**config.mk**
```make
export PLATFORM = ihp-sg13g2
export DESIGN_NAME = squeue_param_queue_flat
export DESIGN_NICKNAME = d
export VERILOG_FILES = /design/src/rtl/squeue_param_queue_if.sv /design/src/rtl/squeue_param_queue.sv /design/src/flat_wrapper.sv
export SDC_FILE = /design/constraint.sdc
export NUM_CORES = 1
export LEC_CHECK = 0
export ABC_AREA = 1
export BUFFER_PORTS_ARGS = -buffer_cell sg13g2_buf_2
export CORE_MARGIN = 20
export CORE_UTILIZATION = 52
export CTS_CLUSTER_SIZE = 7
export DETAILED_ROUTE_END_ITERATION = 10
export PLACE_DENSITY = 0.84
export SYNTH_ARGS = -nofsm -noshare
export SYNTH_HDL_FRONTEND = slang
export SYNTH_SLANG_ARGS = --single-unit
```
**constraint.sdc**
```tcl
create_clock -name clk -period 0.95 [get_ports clk]
set_input_delay 0.285 -clock clk [delete_from_list [all_inputs] [get_ports clk]]
set_output_delay 0.285 -clock clk [all_outputs]
set_load 0.02 [all_outputs]
```
**src/rtl/squeue_param_queue_if.sv**
```systemverilog
// ============================================================================
// Module   : squeue_param_queue_if
// Purpose  : Method-style enqueue/dequeue bundle for squeue_param_queue.
// Revision : 1.0  initial release
// ============================================================================
`default_nettype none

interface squeue_param_queue_if #(
    parameter int p_msg_nbits   = 8,
    parameter int p_num_entries = 4
);
    localparam int c_cw = $clog2(p_num_entries + 1);

    logic [p_msg_nbits-1:0] enq_msg;
    logic                   enq_en;
    logic                   enq_rdy;
    logic [p_msg_nbits-1:0] deq_msg;
    logic                   deq_en;
    logic                   deq_rdy;
    logic [c_cw-1:0]        num_free;

    modport master (
        output enq_msg, enq_en, deq_en,
        input  enq_rdy, deq_msg, deq_rdy, num_free
    );

    modport slave (
        input  enq_msg, enq_en, deq_en,
        output enq_rdy, deq_msg, deq_rdy, num_free
    );
endinterface

`default_nettype wire

```
**src/rtl/squeue_param_queue.sv**
```systemverilog
// ============================================================================
// Module   : squeue_param_queue
// Purpose  : Parametrised-depth circular-buffer queue, NORMAL/PIPE/BYPASS modes.
// Revision : 1.0  initial release
// ============================================================================
`default_nettype none

module squeue_param_queue #(
    parameter int p_msg_nbits   = 8,
    parameter int p_num_entries = 4,
    parameter int p_mode        = 0
) (
    input  logic                    clk,
    input  logic                    reset,
    squeue_param_queue_if.slave     qif
);
    localparam int c_mode_pipe   = 1;
    localparam int c_mode_bypass = 2;
    localparam int c_pw = (p_num_entries > 1) ? $clog2(p_num_entries) : 1;
    localparam int c_cw = $clog2(p_num_entries + 1);
    localparam logic [c_pw-1:0] c_last  = c_pw'(p_num_entries - 1);
    localparam logic [c_cw-1:0] c_depth = c_cw'(p_num_entries);

    logic [p_msg_nbits-1:0] r_mem [p_num_entries];
    logic [c_pw-1:0]        r_head;
    logic [c_pw-1:0]        r_tail;
    logic [c_cw-1:0]        r_count;

    logic                   w_full;
    logic                   w_empty;
    logic                   w_enq_rdy;
    logic                   w_deq_rdy;
    logic                   w_bypass;
    logic                   w_enq_fire;
    logic                   w_deq_fire;
    logic [p_msg_nbits-1:0] w_deq_msg;

    // Depth need not be a power of two, so wrap on an explicit compare.
    function automatic logic [c_pw-1:0] f_next(input logic [c_pw-1:0] p);
        return (p == c_last) ? '0 : p + 1'b1;
    endfunction

    assign w_full  = (r_count == c_depth);
    assign w_empty = (r_count == '0);

    always_comb begin
        w_enq_rdy = !w_full;
        w_deq_rdy = !w_empty;
        if (p_mode == c_mode_pipe) begin
            w_enq_rdy = !w_full || qif.deq_en;
        end else if (p_mode == c_mode_bypass) begin
            w_deq_rdy = !w_empty || qif.enq_en;
        end
    end

    // A bypassed transfer passes straight through and leaves the buffer untouched.
    assign w_bypass   = (p_mode == c_mode_bypass) && w_empty && qif.enq_en && qif.deq_en;
    assign w_enq_fire = qif.enq_en && w_enq_rdy && !w_bypass;
    assign w_deq_fire = qif.deq_en && w_deq_rdy && !w_bypass;

    always_comb begin
        w_deq_msg = '0;
        if (qif.deq_en && !w_empty) begin
            w_deq_msg = r_mem[r_head];
        end else if (w_bypass) begin
            w_deq_msg = qif.enq_msg;
        end
    end

    always_ff @(posedge clk) begin
        if (reset) begin
            r_head  <= '0;
            r_tail  <= '0;
            r_count <= '0;
        end else begin
            if (w_enq_fire) begin
                r_tail <= f_next(r_tail);
            end
            if (w_deq_fire) begin
                r_head <= f_next(r_head);
            end
            case ({w_enq_fire, w_deq_fire})
                2'b10:   r_count <= r_count + 1'b1;
                2'b01:   r_count <= r_count - 1'b1;
                default: r_count <= r_count;
            endcase
        end
    end

    always_ff @(posedge clk) begin
        if (!reset && w_enq_fire) begin
            r_mem[r_tail] <= qif.enq_msg;
        end
    end

    assign qif.enq_rdy  = w_enq_rdy;
    assign qif.deq_rdy  = w_deq_rdy;
    assign qif.deq_msg  = w_deq_msg;
    assign qif.num_free = c_depth - r_count;

endmodule

`default_nettype wire

```
**src/flat_wrapper.sv**
```systemverilog
// flat-port wrapper written by rule: the top's interface ports become plain ports
module squeue_param_queue_flat 
#(
    parameter int p_msg_nbits   = 8,
    parameter int p_num_entries = 4,
    parameter int p_mode        = 0
)
  (clk, reset, qif_enq_msg, qif_enq_en, qif_deq_en, qif_enq_rdy, qif_deq_msg, qif_deq_rdy, qif_num_free);
  squeue_param_queue_if #(.p_msg_nbits(p_msg_nbits), .p_num_entries(p_num_entries)) qif_i ();
  input  logic clk;
  input  logic reset;
  input wire logic [$bits(qif_i.enq_msg)-1:0] qif_enq_msg;
  input wire logic [$bits(qif_i.enq_en)-1:0] qif_enq_en;
  input wire logic [$bits(qif_i.deq_en)-1:0] qif_deq_en;
  output wire logic [$bits(qif_i.enq_rdy)-1:0] qif_enq_rdy;
  output wire logic [$bits(qif_i.deq_msg)-1:0] qif_deq_msg;
  output wire logic [$bits(qif_i.deq_rdy)-1:0] qif_deq_rdy;
  output wire logic [$bits(qif_i.num_free)-1:0] qif_num_free;
  assign qif_i.enq_msg = qif_enq_msg;
  assign qif_i.enq_en = qif_enq_en;
  assign qif_i.deq_en = qif_deq_en;
  assign qif_enq_rdy = qif_i.enq_rdy;
  assign qif_deq_msg = qif_i.deq_msg;
  assign qif_deq_rdy = qif_i.deq_rdy;
  assign qif_num_free = qif_i.num_free;
  squeue_param_queue #(.p_msg_nbits(p_msg_nbits), .p_num_entries(p_num_entries), .p_mode(p_mode)) u_core (.clk(clk), .reset(reset), .qif(qif_i));
endmodule
```
==> results.py, run 1 <==
metrics = {
    "clock_network": {
        "cts_max_level": 3,
        "postCtsHoldBufs": 0,
        "clkSlewWorstSetupHoldPaths_ns": 0.05,
        "insertion_delay_ns": 0.24,
        "cts_num_sinks": 41,
        "cts-root-buf": "buf_4",
        "numCtsBuffers": 9,
        "clk_path_buf_depth": 2,
        "cts_tree": "built",
    },
    "layout": {
        "nets": 362,
        "fin_util_pct": 79.0,
        "final_area_um2": 5270,
        "drive_gt1_share_pct": 34.4,
        "multi_input_comb_area_um2": 1550,
        "area_growth_pct": 41.6,
        "num-fill-cells": 245,
        "seqCellArea_um2": 2020,
        "n_antenna_cell": 0,
        "instances_no_fill": 355,
    },
    "die": {
        "fp.dieW_um": 125,
        "core_um2": 6670,
        "start_util_pct": 55.8,
        "die-area_um2": 15500,
        "rows": 21,
        "io_pins": 25,
        "taps": 0,
        "die_height_um": 125,
    },
    "routing": {
        "vias_per_cell": 5.59,
        "avgRoutedWirePerCell_um": 23.3,
        "drc": 0,
        "postRouteWirelength_mm": 8.28,
        "metal2_length_mm": 4.40,
        "postRouteAntennaNets": 0,
        "drt_first_pass_iters": 4,
        "vias": 1984,
        "drtIter0Drc": 132,
        "wl_metal3_mm": 3.13,
        "metal4_wirelength_um": 756,
    },
    "synth": {
        "yosysWarnings": 1,
        "synth-simple-area-share_pct": 20.7,
        "ys_seq_area_share_pct": 54.0,
        "syn_area_per_cell_um2": 15.8,
        "synth.top_cell.area_share_pct": 54.0,
        "synth_area_um2": 3720,
        "synth-compound-area-share_pct": 15.7,
        "synth_comb_area_leader": "simple AND/OR/NAND/NOR gates",
        "synthXorXnorAreaFrac_pct": 0.390,
        "synth.distinct_cells": 22,
        "synthCells": 236,
        "synthTopCellsByArea": "dfrbpq_1 (54%), o21ai_1 (10%), nand2_1 (8.0%)",
        "synth-seq-cells": 41,
        "yosysTopAreaCell": "dfrbpq_1",
        "synth_mux_area_share_pct": 0,
    },
    "sta": {
        "worstMarginPinSlew_ns": 0.156,
        "finalSetupViolCount": 50,
        "max_freq_ghz": 0.791,
        "slew_violations": 0,
        "fin_worst_skew_ns": 0.0106,
        "setup_slack_ns": -0.314,
        "hold_violations": 0,
        "period_minus_slack_ns": 1.26,
        "rsz0062_at_grt": "yes",
        "timing.final.crit_share_pct": 133,
        "relSlewSlack_pct": 93.8,
        "drv_fanout": 0,
    },
    "critical_path": {
        "endpoint_kind": "output port",
        "crit_path_cell_trace": "inv_8 > buf_2 > a21oi_2 > o21ai_1 > a21oi_2 > buf_8",
        "worst_setup_path_start_kind": "flop",
        "cp_slowest_cell": "dfrbpq_2",
        "critPathMaxFanout": 5,
        "cp_top_family": "compound AO/OA/AOI/OAI gates",
        "critPathArrivalTime_ns": 0.98,
        "required_ns": 0.66,
        "crit_top_cell": "a21oi_2",
        "cp.buffers_inverters": 3,
        "reg2reg_slack_ns": -0.21,
        "critPathKind": "reg -> out",
        "max_stage_delay_ns": 0.23,
    },
    "global_routing": {
        "grt_max_degree": 9,
        "grt_first_pass_wirelength_mm": 11.3,
        "grt-ovfl-total": 0,
        "grt_antenna_before_repair": 0,
        "grt_pass1_vias": 1840,
        "grt_usage_pct": 6.54,
    },
    "power_and_ir_drop": {
        "pwr-share-clk_pct": 15.4,
        "powerDensity_nw_per_um2": 996,
        "power.switching_mw": 1.28,
        "swShare_pct": 24.3,
        "comb_power_share_pct": 27.2,
        "p_leak_nw": 137,
        "peakVddDrop_mv": 11.8,
        "p_int_mw": 3.97,
        "p_seq_share_pct": 57.4,
        "power_mw": 5.25,
    },
    "place": {
        "io_buffers": 24,
        "gp_congestion": 0.486,
        "dp_hpwl_mm": 5.01,
        "placed_cells_incl_taps": 323,
        "placed_area_um2": 4450,
    },
    "hold_path": {
        "hp-class": "in -> reg",
    },
    "flow_run": {
        "cap_violations": 0,
    },
    "run_status": {
        "status": "complete, but fails checks",
        "violations": "negative setup slack",
    },
}
[power groups by stage]
stage                     Clock, mW  Combinational [mW]  Sequential (mW)
after floorplan                   0               0.672             2.98
after global placement            0               0.928             3.00
after detailed placement          0               0.958             3.01
after CTS                     0.796                1.12             2.99
after global routing          0.890                1.54             3.04
final                         0.807                1.43             3.02
[final timing paths]
path,startpoint,to,cells past startpoint
worst max-delay path,flop,qif_deq_msg[4],6
worst min register to register,u_core.r_mem[0][0]$_DFFE_PP_,u_core.r_mem[0][0]$_DFFE_PP_,2
worst max register to register,u_core.r_count[1]$_SDFFE_PP0P_,u_core.r_mem[1][2]$_DFFE_PP_,9
worst min-delay path,reset,u_core.r_tail[0]$_SDFFE_PP0P_,2
[cell usage after synthesis, drive strengths merged]
| cell type | number |
|---|---|
| a21oi | 22 |
| buf | 13 |
| dfrbpq | 41 |
| inv | 24 |
| nand2 | 46 |
| nand2b | 19 |
| nand3 | 14 |
| nor2 | 7 |
| nor2b | 2 |
| nor3 | 4 |
| o21ai | 42 |
| tiehi | 1 |
| xnor2 | 1 |
[registers in the layout, summed over array words and instances (netlist names), named ones only]
register,cells
u_core.r_mem,32
u_core.r_count,3
u_core.r_head,2
u_core.r_tail,2
[cells in the final DEF (no fill, tap or decap), types with 13 or more instances in the layout]
master / n
nand2_1: 28
inv_1: 28
a21oi_2: 17
buf_1: 17
dfrbpq_1: 37
nand3_1: 14
buf_4: 13
o21ai_1: 42
nand2b_1: 18
buf_8: 26
nand2_2: 18
buf_2: 28
tiehi: 41
[logic make-up (layout without fill, tap and decap cells)]
kind of cell	Yosys count	count (layout)
XOR/XNOR	1	1
AO/OA/AOI/OAI	64	64
other	1	41
buffers and inverters	37	116
flip-flops	41	41
AND/OR/NAND/NOR	92	92
[timing repair]
item,CTS,global route
gates resized for setup,36,44
setup endpoints to repair,41,54
setup buffers,8,11
pin swaps,11,22
[layout make-up]
cell class | count | share of cell area (%)
Clock buffer | 9 | 2.48
Timing Repair Buffer | 76 | 20.8
Sequential cell | 41 | 38.2
Clock inverter | 7 | 0.723
Inverter | 24 | 2.79
Multi-Input combinational cell | 157 | 29.4
Tie cell | 41 | 5.65
[metal layers]
layer   vias to the layer above  track usage, %  share of wire (%)
Metal4                        0               0                9.1
Metal2                      897            17.9                 53
Metal1                      991               -                  -
Metal5                        -               0                  0
Metal3                       96            9.31                 38
[metrics by stage]
step           setup slack (ns)  setup TNS, ns  hold WS (ns)
2_1_floorplan          -0.00968       -0.00968         0.256
3_3_place_gp             -0.101          -1.81         0.275
3_5_place_dp             -0.141          -2.44         0.281
4_1_cts                  -0.249          -6.28         0.197
5_1_grt                  -0.394         -12.50         0.184
6_report                 -0.314          -8.84         0.209
(Power assumes the default switching activity.)
==> inputs of run 2 (changes only) <==
--- a/config.mk
+++ b/config.mk
@@ -8,10 +8,11 @@
 export ABC_AREA = 1
 export BUFFER_PORTS_ARGS = -buffer_cell sg13g2_buf_2
 export CORE_MARGIN = 20
-export CORE_UTILIZATION = 52
+export CORE_UTILIZATION = 53
+export CTS_BUF_LIST = sg13g2_buf_8
 export CTS_CLUSTER_SIZE = 7
 export DETAILED_ROUTE_END_ITERATION = 10
-export PLACE_DENSITY = 0.84
+export PLACE_DENSITY = 0.86
 export SYNTH_ARGS = -nofsm -noshare
 export SYNTH_HDL_FRONTEND = slang
 export SYNTH_SLANG_ARGS = --single-unit
==> results.py, run 2 (same netlist as run 1, synthesis figures left out) <==
metrics = {
    "layout": {
        "largest_reg_flops": 32,
        "n_antenna_cell": 0,
        "area_growth_pct": 43.3,
        "top_register": "u_core.r_mem",
        "layout_common_cells": "o21ai_1 (42), tiehi (41), dfrbpq_1 (37)",
        "fin_util_pct": 80.4,
        "top_regs": "u_core.r_mem: 32 flops, u_core.r_count: 3 flops",
        "nets": 368,
        "drive_gt1_share_pct": 34.6,
        "layout_commonest_cell": "o21ai_1",
    },
    "run_status": {
        "violations": "negative setup slack",
        "status": "complete, but fails checks",
    },
    "critical_path": {
        "critPathArrivalTime_ns": 0.90,
        "worst_setup_path_start_kind": "flop",
        "crit_path_cell_trace": "inv_4 > buf_4 > nand2b_1 > nand3_1 > a21oi_2 > buf_2",
        "critPathKind": "reg -> out",
        "critPathMaxFanout": 7,
        "cp_slowest_cell": "dfrbpq_2",
        "max_stage_delay_ns": 0.22,
        "required_ns": 0.66,
        "endpoint_kind": "output port",
    },
    "global_routing": {
        "grt_first_pass_wirelength_mm": 11.9,
        "grt_usage_pct": 6.91,
        "grt_pass1_vias": 1927,
        "grt-ovfl-total": 0,
        "grt_max_degree": 9,
        "grt_antenna_before_repair": 0,
    },
    "routing": {
        "highest_layer": "Metal4",
        "drc": 0,
        "avgRoutedWirePerCell_um": 24.2,
        "vias_per_cell": 5.84,
        "wl_metal3_mm": 3.38,
        "metal4_wirelength_um": 818,
        "metal2_length_mm": 4.54,
        "postRouteWirelength_mm": 8.73,
        "drt_first_pass_iters": 4,
        "vias": 2107,
        "postRouteAntennaNets": 0,
        "drtIter0Drc": 173,
    },
    "flow_run": {
        "cap_violations": 0,
    },
    "sta": {
        "timing.final.crit_share_pct": 125,
        "fin_worst_skew_ns": 0.00340,
        "slew_violations": 0,
        "worstMarginPinSlew_ns": 0.182,
        "hold_violations": 0,
        "fin_setup_tns_ns": -4.14,
        "finalSetupViolCount": 41,
        "period_minus_slack_ns": 1.19,
        "drv_fanout": 0,
        "setup_slack_ns": -0.239,
        "rsz0062_at_grt": "yes",
        "relSlewSlack_pct": 92.7,
        "max_freq_ghz": 0.841,
    },
    "die": {
        "rows": 21,
        "start_util_pct": 56.1,
        "die-area_um2": 15300,
        "fp.dieW_um": 124,
        "taps": 0,
        "die_height_um": 124,
        "io_pins": 25,
        "core_um2": 6630,
    },
    "clock_network": {
        "cts_tree": "built",
        "numCtsBuffers": 9,
        "clkSlewWorstSetupHoldPaths_ns": 0.03,
        "cts-root-buf": "buf_8",
        "cts_num_sinks": 41,
        "cts_max_level": 3,
        "insertion_delay_ns": 0.17,
        "clk_path_buf_depth": 2,
        "postCtsHoldBufs": 0,
    },
    "hold_path": {
        "hp-class": "reg -> reg",
    },
    "power_and_ir_drop": {
        "p_leak_nw": 133,
        "swShare_pct": 24.1,
        "peakVddDrop_mv": 20.3,
        "p_seq_share_pct": 54.3,
        "pwr-share-clk_pct": 21.6,
        "power.switching_mw": 1.34,
        "p_int_mw": 4.23,
        "powerDensity_nw_per_um2": 1040,
        "comb_power_share_pct": 24.0,
    },
    "place": {
        "dp_worst_setup_slack_ns": -0.0861,
        "dp_hpwl_mm": 5.09,
        "gp_congestion": 0.479,
        "io_buffers": 24,
    },
}
-- run 2: metal layers --
layer | vias to the layer above | track usage [%]
Metal5 | - | 0
Metal1 | 1007 | -
Metal2 | 978 | 19.5
Metal4 | 0 | 0.182
Metal3 | 122 | 9.37
-- run 2: metrics by stage --
stage	instance area, um^2	hold WS [ns]	power [mW]	instances
floorplan	4080	0.256	3.65	276
global placement	4480	0.275	3.92	328
detailed placement	4480	0.279	3.97	328
CTS	5050	0.288	5.38	354
global route	5330	0.300	5.78	361
finish	5330	0.288	5.57	361
-- run 2: critical path: cells and delay by family (launching register included) --
kind / cells / cell delay (ns)
flip-flops: 1 / 0.22
AO/OA/AOI/OAI: 1 / 0.09
buffers and inverters: 3 / 0.27
AND/OR/NAND/NOR: 2 / 0.16
-- run 2: cell type report --
type	instances	area, um^2
flip-flops and latches	41	2020
multi-input cells	157	1540
fillers	243	1300
repair buffers	82	1080
tie cells	41	298
clock buffers	9	212
inverters	24	145
clock inverters	7	38.1
-- run 2: power groups by stage --
stage               Clock (mW)  Sequential (mW)  Combinational [mW]
CTS                       1.21             3.00                1.16
detailed placement           0             3.02               0.948
floorplan                    0             2.98               0.672
global placement             0             3.00               0.911
global route              1.29             3.05                1.44
finish                    1.20             3.03                1.34
-- run 2: timing repair --
action | CTS | global route
setup endpoints to repair | 25 | 53
pin swaps | 17 | 12
gates resized for setup | 37 | 46
setup buffers | 12 | 10
-- run 2: final timing paths --
path	from	endpoint	slack, ns	depth (start not counted)
min	u_core.r_mem[2][1]$_DFFE_PP_	u_core.r_mem[2][1]$_DFFE_PP_	0.29	2
min reg2reg	u_core.r_mem[2][1]$_DFFE_PP_	u_core.r_mem[2][1]$_DFFE_PP_	0.29	2
max reg2reg	u_core.r_count[1]$_SDFFE_PP0P_	u_core.r_mem[1][4]$_DFFE_PP_	-0.13	8
max	flop	qif_deq_msg[5]	-0.24	6
==> inputs of run 3 (changes only) <==
--- a/config.mk
+++ b/config.mk
@@ -8,11 +8,11 @@
 export ABC_AREA = 1
 export BUFFER_PORTS_ARGS = -buffer_cell sg13g2_buf_2
 export CORE_MARGIN = 20
-export CORE_UTILIZATION = 53
+export CORE_UTILIZATION = 64
 export CTS_BUF_LIST = sg13g2_buf_8
 export CTS_CLUSTER_SIZE = 7
 export DETAILED_ROUTE_END_ITERATION = 10
-export PLACE_DENSITY = 0.86
+export PLACE_DENSITY = 0.95
 export SYNTH_ARGS = -nofsm -noshare
 export SYNTH_HDL_FRONTEND = slang
 export SYNTH_SLANG_ARGS = --single-unit
==> constraint.sdc (replaced) <==
create_clock -name clk -period 1.45 [get_ports clk]
set_input_delay 0.435 -clock clk [delete_from_list [all_inputs] [get_ports clk]]
set_output_delay 0.435 -clock clk [all_outputs]
set_load 0.02 [all_outputs]
==> results.py, run 3 (same netlist as run 1, synthesis figures left out) <==
metrics = {
    "layout": {
        "area_growth_pct": 20.2,
        "drive_gt1_share_pct": 16.4,
        "layout_common_cells": "o21ai_1 (42), nand2_1 (41), tiehi (41)",
        "final_area_um2": 4470,
        "n_antenna_cell": 0,
        "nets": 330,
        "num-fill-cells": 208,
        "fin_util_pct": 82.1,
        "top_register": "u_core.r_mem",
        "largest_reg_flops": 32,
        "top_regs": "u_core.r_mem: 32 flops, u_core.r_count: 3 flops",
        "layout_commonest_cell": "o21ai_1",
        "instances_no_fill": 323,
    },
    "critical_path": {
        "crit_path_cell_trace": "nor2_2 > nand2_2 > nand2_2 > buf_8 > a21oi_1 > buf_2",
        "r2r_end": "u_core.r_mem[1][1]$_DFFE_PP_",
        "critPathMaxFanout": 8,
        "critPathArrivalTime_ns": 0.93,
        "endpoint_kind": "output port",
        "required_ns": 1.02,
        "reg2reg_slack_ns": 0.16,
        "worst_setup_path_start_kind": "flop",
        "critPathKind": "reg -> out",
        "max_stage_delay_ns": 0.24,
        "cp_slowest_cell": "dfrbpq_1",
        "crit_top_cell": "nand2_2",
        "r2r_start": "u_core.r_count[0]$_SDFFE_PP0P_",
        "reg2regPathDepth": 8,
    },
    "routing": {
        "postRouteAntennaNets": 0,
        "wl_metal3_mm": 2.71,
        "drtIter0Drc": 100,
        "metal4_wirelength_um": 463,
        "postRouteWirelength_mm": 6.97,
        "vias_per_cell": 5.56,
        "avgRoutedWirePerCell_um": 21.6,
        "metal2_length_mm": 3.79,
        "vias": 1795,
        "drt_first_pass_iters": 4,
        "drc": 0,
    },
    "run_status": {
        "status": "completed",
    },
    "power_and_ir_drop": {
        "powerDensity_nw_per_um2": 744,
        "power_mw": 3.33,
        "peakVddDrop_mv": 4.27,
        "p_leak_nw": 90.8,
    },
    "place": {
        "io_buffers": 24,
        "gp_congestion": 0.514,
        "dp_hpwl_mm": 4.70,
        "placed_area_um2": 4170,
        "placed_cells_incl_taps": 305,
        "dp_worst_setup_slack_ns": 0.0989,
    },
    "die": {
        "fp.dieW_um": 116,
        "start_util_pct": 68.3,
        "die-area_um2": 13500,
        "core_um2": 5450,
        "rows": 19,
        "taps": 0,
        "die_height_um": 116,
        "io_pins": 25,
    },
    "hold_path": {
        "min_from": "u_core.r_mem[3][4]$_DFFE_PP_",
        "hp-class": "reg -> reg",
        "hold-path-cell-count": 2,
        "holdPathEnd": "u_core.r_mem[3][4]$_DFFE_PP_",
    },
    "global_routing": {
        "grt_pass1_vias": 1734,
        "grt_usage_pct": 7.27,
        "grt_max_degree": 9,
        "grt-ovfl-total": 0,
        "grt_first_pass_wirelength_mm": 10.7,
        "grt_antenna_before_repair": 0,
    },
    "clock_network": {
        "insertion_delay_ns": 0.17,
        "cts-root-buf": "buf_8",
        "clkSlewWorstSetupHoldPaths_ns": 0.03,
        "numCtsBuffers": 9,
        "cts_max_level": 3,
        "cts_num_sinks": 41,
        "cts_tree": "built",
        "postCtsHoldBufs": 0,
        "clk_path_buf_depth": 2,
    },
    "sta": {
        "hold_violations": 0,
        "drv_fanout": 0,
        "fin_worst_skew_ns": 0.00446,
        "timing.final.crit_share_pct": 94.5,
        "setup_slack_ns": 0.0802,
        "hold_slack_ns": 0.291,
        "finalSetupViolCount": 0,
        "period_minus_slack_ns": 1.37,
        "relSlewSlack_pct": 92.1,
        "max_freq_ghz": 0.730,
        "fin_setup_tns_ns": 0,
        "worstMarginPinSlew_ns": 0.199,
        "slew_violations": 0,
    },
    "flow_run": {
        "cap_violations": 0,
    },
}
## run 3: layout make-up
cell class / count / area [um^2] / area share [%]
Tie cell: 41 / 298 / 6.65
Sequential cell: 41 / 2010 / 44.9
Inverter: 24 / 134 / 3.00
Clock buffer: 9 / 212 / 4.74
Multi-Input combinational cell: 157 / 1380 / 30.7
Timing Repair Buffer: 44 / 406 / 9.08
Clock inverter: 7 / 38.1 / 0.852
## run 3: worst max-delay path by stage
stage	start	end	depth (start not counted)
after floorplan	flop	qif_deq_msg[5]	6
after global placement	qif_deq_en	qif_deq_msg[6]	5
after detailed placement	qif_deq_en	qif_deq_msg[6]	5
after CTS	u_core.r_count[2]$_SDFFE_PP0P_	qif_deq_msg[6]	6
after global routing	u_core.r_count[0]$_SDFFE_PP0P_	qif_deq_msg[6]	6
final	u_core.r_count[0]$_SDFFE_PP0P_	qif_deq_msg[6]	6
## run 3: metal layers
layer	track usage, %	part of all wire [%]
Metal2	19.6	54
Metal3	10.2	39
Metal4	0.630	6.6
Metal5	0	0
## run 3: repair_timing
item / in CTS / in global routing
gates resized for setup: 3 / 8
endpoints found under the setup margin: 4 / 8
pin swaps: 0 / 1
endpoints found under the hold margin: 0 / 0
setup buffers: 0 / 2
## run 3: report_power, final
| group | switching, mW | total [mW] | internal, mW |
|---|---|---|---|
| clock network | 0.311 | 0.781 | 0.470 |
| logic | 0.332 | 0.575 | 0.243 |
| registers | 0.0978 | 1.97 | 1.87 |
| total | 0.741 | 3.33 | 2.59 |
## run 3: critical path, delay by kind of cell, from the launching register on
family                 cells  cell delay, ns
flip-flops                 1            0.24
buffers and inverters      2            0.24
AND/OR/NAND/NOR            3            0.20
AO/OA/AOI/OAI              1            0.09
